**config.mk**
```make
export PLATFORM = ihp-sg13g2
export DESIGN_NAME = cjump_rs
export DESIGN_NICKNAME = d
export VERILOG_FILES = /design/src/rtl/cjump_rs.sv
export SDC_FILE = /design/constraint.sdc
export NUM_CORES = 1
export LEC_CHECK = 0
export ABC_AREA = 1
export BUFFER_PORTS_ARGS = -buffer_cell sg13g2_buf_2
export CAP_MARGIN = 30
export CORE_ASPECT_RATIO = 0.75
export CORE_MARGIN = 20
export CORE_UTILIZATION = 35
export CTS_CLUSTER_SIZE = 4
export DETAILED_ROUTE_END_ITERATION = 10
export GPL_ROUTABILITY_DRIVEN = 0
export SYNTH_ARGS = -nofsm -noshare
export SYNTH_HDL_FRONTEND = slang
export SYNTH_SLANG_ARGS = --single-unit
```
**constraint.sdc**
```tcl
create_clock -name clk -period 2.2 [get_ports clk]
set_clock_uncertainty 0.2 [all_clocks]
set_input_delay 0.22 -clock clk [delete_from_list [all_inputs] [get_ports clk]]
set_output_delay 0.22 -clock clk [all_outputs]
set_load 0.005 [all_outputs]
```
**src/rtl/cjump_rs.sv**
```systemverilog
// cjump_rs: reservation station in front of the conditional-jump functional unit.
// Holds dispatched branch micro-ops until both source operands are present,
// snooping the CDB for producer results, and hands the oldest ready entry to
// the FU through the input_transmit strobe whenever the FU is free.
// The queue is kept collapsed: valid entries always occupy indices
// 0..count-1, with index 0 the oldest.
module cjump_rs #(
  parameter int DEPTH = 4
) (
  input  logic            clk,
  input  logic            rst,
  input  logic            flush,
  // dispatch side
  input  logic            dispatch_valid,
  output logic            dispatch_ready,
  input  logic [7:0]      dispatch_operand,
  input  logic [3:0]      dispatch_robid,
  input  logic [7:0]      dispatch_wbs,
  input  logic [7:0]      dispatch_flags,
  input  logic [1:0]      src_ready,
  input  logic [1:0][3:0] src_tag,
  input  logic [1:0][7:0] src_val,
  // common data bus snoop
  input  logic            cdb_valid,
  input  logic [3:0]      cdb_id,
  input  logic [7:0]      cdb_val,
  // issue side towards the FU
  output logic            input_transmit,
  output logic [7:0]      operand,
  output logic [1:0][7:0] depvals,
  output logic [7:0]      wbs,
  output logic [7:0]      flags,
  output logic [3:0]      robid,
  input  logic            fu_busy
);

  localparam int CW = $clog2(DEPTH + 1);  // holds 0..DEPTH
  localparam int IW = $clog2(DEPTH);      // holds 0..DEPTH-1

  // One source operand: either a value (rdy=1) or the ROB id producing it.
  typedef struct packed {
    logic       rdy;
    logic [3:0] tag;
    logic [7:0] val;
  } src_t;

  // One station slot; src[1] is source a, src[0] is source b.
  typedef struct packed {
    logic            valid;
    logic [7:0]      operand;
    logic [3:0]      robid;
    logic [7:0]      wbs;
    logic [7:0]      flags;
    src_t [1:0]      src;
  } entry_t;

  entry_t        ent_q [DEPTH];
  entry_t        ent_d [DEPTH];
  entry_t        new_ent;
  logic [CW-1:0] count_q;
  logic [CW-1:0] count_d;
  logic [CW-1:0] wr_idx;
  logic [IW-1:0] sel_idx;
  logic          sel_found;
  logic          issue;
  logic          dispatch_fire;

  // Acceptance is based on the registered occupancy only, so a full station
  // refuses a dispatch even in a cycle where it also issues.
  assign dispatch_ready = (count_q < CW'(DEPTH)) && !rst && !flush;
  assign dispatch_fire  = dispatch_valid && dispatch_ready;

  // Select the lowest-index (oldest) entry whose two sources are both present.
  always_comb begin
    // NOTE: every variable written here gets a default first, so no path
    // leaves it unassigned and no latch is inferred.
    sel_found = 1'b0;
    sel_idx   = '0;
    for (int i = DEPTH - 1; i >= 0; i--) begin
      if (ent_q[i].valid && ent_q[i].src[1].rdy && ent_q[i].src[0].rdy) begin
        sel_found = 1'b1;
        sel_idx   = IW'(i);
      end
    end
  end

  // The FU takes at most one op every other cycle: a cycle that already shows
  // input_transmit high covers the FU's one-cycle delay in raising busy.
  assign issue = sel_found && !fu_busy && !input_transmit && !flush && !rst;

  // A new dispatch lands at the first free slot after any same-cycle collapse.
  assign wr_idx = count_q - CW'(issue);

  // Build the incoming entry, capturing a result broadcast in the same cycle
  // so an op whose producer completes right now does not wait forever.
  always_comb begin
    new_ent.valid   = 1'b1;
    new_ent.operand = dispatch_operand;
    new_ent.robid   = dispatch_robid;
    new_ent.wbs     = dispatch_wbs;
    new_ent.flags   = dispatch_flags;
    for (int s = 0; s < 2; s++) begin
      new_ent.src[s].tag = src_tag[s];
      if (!src_ready[s] && cdb_valid && (cdb_id == src_tag[s])) begin
        new_ent.src[s].rdy = 1'b1;
        new_ent.src[s].val = cdb_val;
      end else begin
        new_ent.src[s].rdy = src_ready[s];
        new_ent.src[s].val = src_val[s];
      end
    end
  end

  // Next station contents: collapse over the issued slot, apply CDB wakeup at
  // the post-shift positions, then append the dispatched entry.
  always_comb begin
    for (int i = 0; i < DEPTH; i++) begin
      ent_d[i] = ent_q[i];
    end

    if (issue) begin
      for (int i = 0; i < DEPTH - 1; i++) begin
        if (i >= int'(sel_idx)) begin
          ent_d[i] = ent_q[i + 1];
        end
      end
      // Top slot is either the issued one or has just moved down.
      ent_d[DEPTH-1].valid = 1'b0;
    end

    // The issued entry has already left the array, so it cannot wake here.
    for (int i = 0; i < DEPTH; i++) begin
      for (int s = 0; s < 2; s++) begin
        if (ent_d[i].valid && !ent_d[i].src[s].rdy && cdb_valid &&
            (ent_d[i].src[s].tag == cdb_id)) begin
          ent_d[i].src[s].rdy = 1'b1;
          ent_d[i].src[s].val = cdb_val;
        end
      end
    end

    for (int i = 0; i < DEPTH; i++) begin
      if (dispatch_fire && (CW'(i) == wr_idx)) begin
        ent_d[i] = new_ent;
      end
    end

    count_d = count_q + CW'(dispatch_fire) - CW'(issue);
  end

  // Station state and the registered FU issue port.
  always_ff @(posedge clk) begin
    if (rst || flush) begin
      // NOTE: only the valid bits are cleared; slot payloads are don't-care
      // while invalid, so they carry no reset and stay plain storage.
      for (int i = 0; i < DEPTH; i++) begin
        ent_q[i].valid <= 1'b0;
      end
      count_q        <= '0;
      input_transmit <= 1'b0;
      operand        <= '0;
      depvals        <= '0;
      wbs            <= '0;
      flags          <= '0;
      robid          <= '0;
    end else begin
      // NOTE: sequential state uses non-blocking assignment so every register
      // samples the pre-edge values regardless of statement order.
      for (int i = 0; i < DEPTH; i++) begin
        ent_q[i] <= ent_d[i];
      end
      count_q        <= count_d;
      input_transmit <= issue;
      // Payload registers hold their last values between issues.
      for (int i = 0; i < DEPTH; i++) begin
        if (issue && (IW'(i) == sel_idx)) begin
          operand    <= ent_q[i].operand;
          depvals[1] <= ent_q[i].src[1].val;
          depvals[0] <= ent_q[i].src[0].val;
          wbs        <= ent_q[i].wbs;
          flags      <= ent_q[i].flags;
          robid      <= ent_q[i].robid;
        end
      end
    end
  end

  // Structural invariants of the collapsing queue.
  a_count_range : assert property (@(posedge clk) disable iff (rst)
    count_q <= CW'(DEPTH));

  a_no_back_to_back : assert property (@(posedge clk) disable iff (rst)
    input_transmit |=> !input_transmit);

  for (genvar g = 0; g < DEPTH; g++) begin : g_compact
    a_compact : assert property (@(posedge clk) disable iff (rst)
      ent_q[g].valid == (CW'(g) < count_q));
  end

endmodule

```
==> run metrics, run 1 <==
TritonCTS Sinks=268; Simple-Gate Fraction of Synth Area=0.2551; Die Span Y=293.4 um; Rel. slew slack=0.8384; max-fanout violation count=1; synth unique cells=36; WHS=24.59 ps; worst-skew pair later-pin latency=320 ps; Crit Reg-Reg Endpoint=ent_q[3][19]; total area of sequential cells=13,130 um^2; xor/xnor cell area share of the yosys netlist=0.01404; failing checks=max-fanout violations; post-route cell area=38,490 um^2; Crit Path Max Fanout=8; NetSw=2.983 mW; CP arrival=2090 ps; sequential cell area fraction in the yosys report=0.4380; dpl hpwl=59,690 um; status=finished, violations left; Die X-Extent=377.9 um; post-synthesis cell count=2,166; P&R area growth vs syn=28.42%; Pint=13.67 mW; syn_area_per_cell=13.84 um^2; Compound-Gate Fraction of Synth Area=0.1666; # rows=66; diode count=0; DRT Wirelength=77,340 um; multiplexer share of the synthesized area=0.009081; nets=2,857; FMAX=0.4742 GHz; Synth top area share=0.4380; post-route ant nets=0; Synth Register Bits=268; clock share of power=0.518; VDD IR max=26.23 mV; FF-to-FF Start=ent_q[1][12]; synthesized area=29,970 um^2; GRT Resource Usage Total=0.08975; first-pass GRT wire length=116,500 um; Residual DRC=0; Hold Fails Final Rpt=0; initial core utilization=0.3560; core area=84,180 um^2; Setup Crit Path Kind=flop to flop; die area=110,900 um^2; initial antenna violation count=0; Tcrit/Tclk final=0.9586; pwr dens=432.8 nW/um^2; fin. max-slew vios=0; cells on worst reg2reg path=15; routed wl Metal4=3091 um; most frequent cells in the layout=nand2_1, o21ai_1, dfrbpq_1, tiehi, a21oi_1; vias in the first global route=16,410; Total Power=16.66 mW; initial DRC count=977; root buffer cell=buf_16; Gate power share=0.062; max_cap viols=0; Post-DP Area=33,290 um^2; Lkg Pwr=3112 nW; startpoint types=flop; CTS buffer count=84; area of the multi-input gates=13,360 um^2; Setup crit start=ent_q[1][12]; number of synthesis warnings=1; clock-pin slew on the worst setup and hold paths=20 ps; Critical Path End Type=flop; Avg WL per Cell=27.66 um; area leader, netlist=dfrbpq_1; Metal3 routed WL=36,090 um; TNS Setup=0 ps; H-Tree Depth=4; Inst Count DP=2,648; Synth area leaders=dfrbpq_1, nand2_1, o21ai_1; worst slew pin tran=405.3 ps; tap cells=0; Sw Ratio=0.1791; CTS tree=done; Hold/Removal Path Class=primary input to flop; vias=16,120; FF-to-FF setup slack=90 ps; share of post-route cells with drive strength above 1=0.1516; most common cell after layout, fill and taps aside=nand2_1; # fillers=5,095; Worst Path Required=2180 ps; Final Non-Filler Cells=2,796; Vias/cell=5.765; Metal2 WL=38,010 um; worst setup path endpoint=ent_q[3][19]; Final min period=2109 ps; Clock Path Buffers=3; DR top layer=Metal5; Flop pwr share=0.420; drt first pass iters=5; I/O Pins=118; largest net degree at the start of global routing=17; largest family of logic cells by synthesized area=simple AND/OR/NAND/NOR gates; IO Port Bufs=117; # setup viols final=0; grt total ovfl=0
worst max-delay path, cell delays in order, from the launching register on:
cell and delay, ps:
dfrbpq_1 250, nand3_1 120, buf_4 100, nand2_2 40, nand2_2 80, nand2_2 90, xnor2_1 170, nor2_2 80
nand3_1 60, buf_2 110, buf_1 170, buf_1 180, nand2_1 110, o21ai_1 70, nand2_1 90, o21ai_1 60
how the worst min path moves through the flow:
stage            startpoint            to  slack [ps]  cells after the start
4_1_cts        src_ready[1]  ent_q[3][25]           4                      3
5_1_grt               flush  ent_q[3][54]          10                      4
3_5_place_dp    ent_q[2][5]   ent_q[2][5]          80                      2
6_report              flush  ent_q[2][54]          20                      4
2_1_floorplan  ent_q[1][14]  ent_q[1][14]          70                      2
3_3_place_gp    ent_q[2][5]   ent_q[2][5]          80                      2
power by group through the flow:
stage | Clock (mW) | Sequential, mW | Combinational, mW
2_1_floorplan | 0 | 6.99 | 0.691
3_3_place_gp | 0 | 7.02 | 0.946
3_5_place_dp | 0 | 7.03 | 0.962
4_1_cts | 8.67 | 6.99 | 1.01
5_1_grt | 8.90 | 7.01 | 1.15
6_report | 8.63 | 6.99 | 1.04
flip-flops by register name (all words and copies together) (netlist names):
name	flops
depvals	16
wbs	8
robid	4
count_q	3
input_transmit	1
ent_q	220
flags	8
operand	8
per-stage QoR:
step                  util  worst slack [ps]
floorplan                -             317.6
global placement    0.3953            -96.37
detailed placement  0.3954            -142.8
CTS                 0.4551             20.02
global route        0.4572            -16.79
finish              0.4572             91.18
final cells by class:
class / instances / area share
multi-input combinational: 1507 / 0.3470
sequential: 268 / 0.3411
clock buffer: 97 / 0.1143
timing repair buffer: 441 / 0.1142
tie: 268 / 0.05053
inverter: 215 / 0.03281
per-layer routing:
layer	track usage	vias to the layer above
Metal1	-	8263
Metal2	0.2064	7321
Metal3	0.1556	525
Metal4	0.001805	11
Metal5	0.0002447	-
cell families after synthesis:
logic type / Yosys count
buffers and inverters: 390
XOR/XNOR: 29
AND/OR/NAND/NOR: 918
AO/OA/AOI/OAI: 545
other: 1
multiplexers: 15
flip-flops: 268
synthesized netlist by cell type:
cell      count
nand2_1     376
o21ai_1     288
dfrbpq_1    268
a21oi_1     238
inv_1       200
nor2_1      157
nand3_1     139
nor3_1       87
buf_1        68
nand2b_1     54
nand2_2      43
buf_4        41
buf_2        34
buf_8        28
nor2_2       22
xnor2_1      19
nor3_2       16
mux2_1       15
a22oi_1      14
xor2_1       10
inv_2         7
and3_1        5
inv_8         5
nor2b_1       5
nor2b_2       5
and2_1        4
buf_16        4
inv_4         3
a21oi_2       2
a221oi_1      2
nor4_1        2
a21o_1        1
nand2b_2      1
nand3b_1      1
nand4_1       1
tiehi         1
what timing repair did:
action,4_1_cts,5_1_grt
setup endpoints to repair,4,109
setup buffers,3,12
resized for setup,0,16
hold buffers,36,1
endpoints found under the hold margin,144,1
pin swaps,2,5
No activity file was read; power rests on OpenSTA's default activity.
==> run 2, diff against run 1 <==
--- a/config.mk
+++ b/config.mk
@@ -14,6 +14,8 @@
 export CTS_CLUSTER_SIZE = 4
 export DETAILED_ROUTE_END_ITERATION = 10
 export GPL_ROUTABILITY_DRIVEN = 0
+export GPL_TIMING_DRIVEN = 0
+export REMOVE_ABC_BUFFERS = 1
 export SYNTH_ARGS = -nofsm -noshare
 export SYNTH_HDL_FRONTEND = slang
 export SYNTH_SLANG_ARGS = --single-unit
==> run 2 against run 1 <==
Effect of this change: the run ends with max-fanout violations, negative setup slack unresolved; die area unchanged; sequential power about the same; total power increased by 1.2%; worst setup slack got worse by 330 ps; sequential share of layout area decreased by 4.2 points; cell count increased by 4.3%; register-to-register slack got worse by 330 ps; worst hold slack improved by 44 ps; largest power group unchanged; global-route usage increased by 1.5 points; via count increased by 12%.
==> run metrics, run 2 (synthesis results as in run 1) <==
Hold Fails Final Rpt=0; worst setup path endpoint=ent_q[3][14]; fin. max-slew vios=0; die area=110,900 um^2; root buffer cell=buf_16; Rel. slew slack=0.8546; clock share of power=0.514; Inst Count DP=2,606; most common cell after layout, fill and taps aside=nand2_1; tap cells=0; first-pass GRT wire length=133,400 um; DRT Wirelength=92,900 um; core area=84,180 um^2; Setup crit start=ent_q[1][12]; Final Non-Filler Cells=2,917; Total Power=16.87 mW; worst slew pin tran=364.5 ps; CP arrival=2420 ps; cells on worst reg2reg path=23; PnR worst setup slack=-240.4 ps; dpl hpwl=64,130 um; Most Frequent Cell on Critical Path=nand2_2; Setup Crit Path Kind=flop to flop; post-route ant nets=0; largest net degree at the start of global routing=17; Metal2 WL=44,790 um; # fillers=4,515; max_cap viols=0; GRT Resource Usage Total=0.1050; FMAX=0.4098 GHz; Crit Path Max Fanout=8; IO Port Bufs=117; CTS tree=done; failing checks=max-fanout violations, negative setup slack; clock-pin slew on the worst setup and hold paths=20 ps; vias in the first global route=17,270; Largest register FFs=220; Crit Reg-Reg Endpoint=ent_q[3][14]; Post-DP Area=32,410 um^2; Die X-Extent=377.9 um; Sw Ratio=0.1834; P&R area growth vs syn=46.41%; max-fanout violation count=1; vias=18,000; Die Span Y=293.4 um; Pint=13.77 mW; Critical Path End Type=flop; Vias/cell=6.169; share of post-route cells with drive strength above 1=0.2551; # rows=66; unrepaired setup endpoints after global routing=yes; most frequent cells in the layout=nand2_1, o21ai_1, tiehi, dfrbpq_1, a21oi_1; Metal3 routed WL=38,420 um; Lkg Pwr=2958 nW; Flop pwr share=0.415; crit path cell chain=nand3_1 -> nand2_2 -> nand2_2 -> buf_8 -> buf_16 -> buf_16 -> nand2_2 -> buf_8 -> buf_16 -> xnor2_1 -> nor2_2 -> buf_1 -> nand3_1 -> buf_2 -> buf_8 -> buf_16 -> buf_16 -> nand2_2 -> nand2_2 -> inv_4 -> buf_8 -> nand2_2 -> o21ai_1; Hold/Removal Path Class=primary input to flop; FF-to-FF setup slack=-240 ps; initial antenna violation count=0; Residual DRC=0; drt first pass iters=5; Clock Path Buffers=3; H-Tree Depth=4; Largest stage delay, worst path=210 ps; Tcrit/Tclk final=1.109; CTS buffer count=84; I/O Pins=118; Biggest register=ent_q; NetSw=3.093 mW; DR top layer=Metal5; initial DRC count=1,466; top flop regs=ent_q: 220 flops, depvals: 16 flops; TNS Setup=-24,370 ps; VDD IR max=10.03 mV; worst-skew pair later-pin latency=320 ps; Crit-path slowest cell=dfrbpq_2; # setup viols final=199; routed wl Metal4=9338 um; Avg WL per Cell=31.85 um; Gate power share=0.072; post-route cell area=43,880 um^2; initial core utilization=0.3560; startpoint types=flop; nets=2,978; grt total ovfl=0; diode count=0; FF-to-FF Start=ent_q[1][12]; Final min period=2440 ps; Util after Layout=0.5213; pwr dens=384.3 nW/um^2; TritonCTS Sinks=268; Worst Path Required=2170 ps; status=finished, violations left
run 2: cell count changes in the layout (fill, tap and decap cells not counted), sizes merged:
cell / before / now
buf: 501 / 621
dlygate4sd3: 37 / 38
run 2: per-stage QoR:
stage | hold WS (ps) | setup WS (ps)
floorplan | 71.32 | -3087
global placement | 83.81 | -7295
detailed placement | 87.07 | -3393
CTS | 22.80 | -342.0
global route | 42.28 | -330.6
finish | 68.51 | -240.4
run 2: worst max-delay path: cells and delay by family, from the launching register on:
| family | cells | cell delay, ps |
|---|---|---|
| buffers and inverters | 12 | 1020 |
| AO/OA/AOI/OAI | 1 | 60 |
| AND/OR/NAND/NOR | 9 | 720 |
| flip-flops | 1 | 210 |
| XOR/XNOR | 1 | 100 |
run 2: area by class of cell:
| cell class | instances | area [um^2] | area share |
|---|---|---|---|
| multi-input combinational | 1507 | 14150 | 0.3224 |
| sequential | 268 | 13140 | 0.2995 |
| timing repair buffer | 562 | 8898 | 0.2028 |
| clock buffer | 97 | 4400 | 0.1003 |
| tie | 268 | 1945 | 0.04432 |
| inverter | 215 | 1350 | 0.03076 |
run 2: worst min-delay path by stage:
| stage | startpoint | end | depth (start not counted) |
|---|---|---|---|
| final | cdb_val[0] | ent_q[0][13] | 5 |
| after global routing | cdb_val[7] | ent_q[0][7] | 5 |
| after CTS | cdb_val[7] | ent_q[3][20] | 5 |
| after detailed placement | ent_q[0][4] | ent_q[0][4] | 2 |
| after global placement | ent_q[0][2] | ent_q[0][2] | 2 |
| after floorplan | ent_q[1][14] | ent_q[1][14] | 2 |
run 2: power by group through the flow:
stage | sequential [mW] | combinational (mW) | clock, mW
floorplan | 6.99 | 0.642 | 0
global placement | 7.01 | 0.874 | 0
detailed placement | 7.02 | 0.924 | 0
CTS | 6.98 | 1.10 | 8.63
global route | 7.01 | 1.31 | 8.87
finish | 6.99 | 1.21 | 8.67
run 2: repair_timing:
action,in CTS,in global routing
pin swaps,70,67
endpoints found under the setup margin,269,263
endpoints found under the hold margin,146,0
hold buffers,38,0
setup buffers,136,74
resized for setup,609,164
run 2: metal layers:
metal / global-route usage / vias up
Metal5: 0 / -
Metal3: 0.1614 / 1147
Metal1: - / 8526
Metal4: 0.01340 / 47
Metal2: 0.2568 / 8275
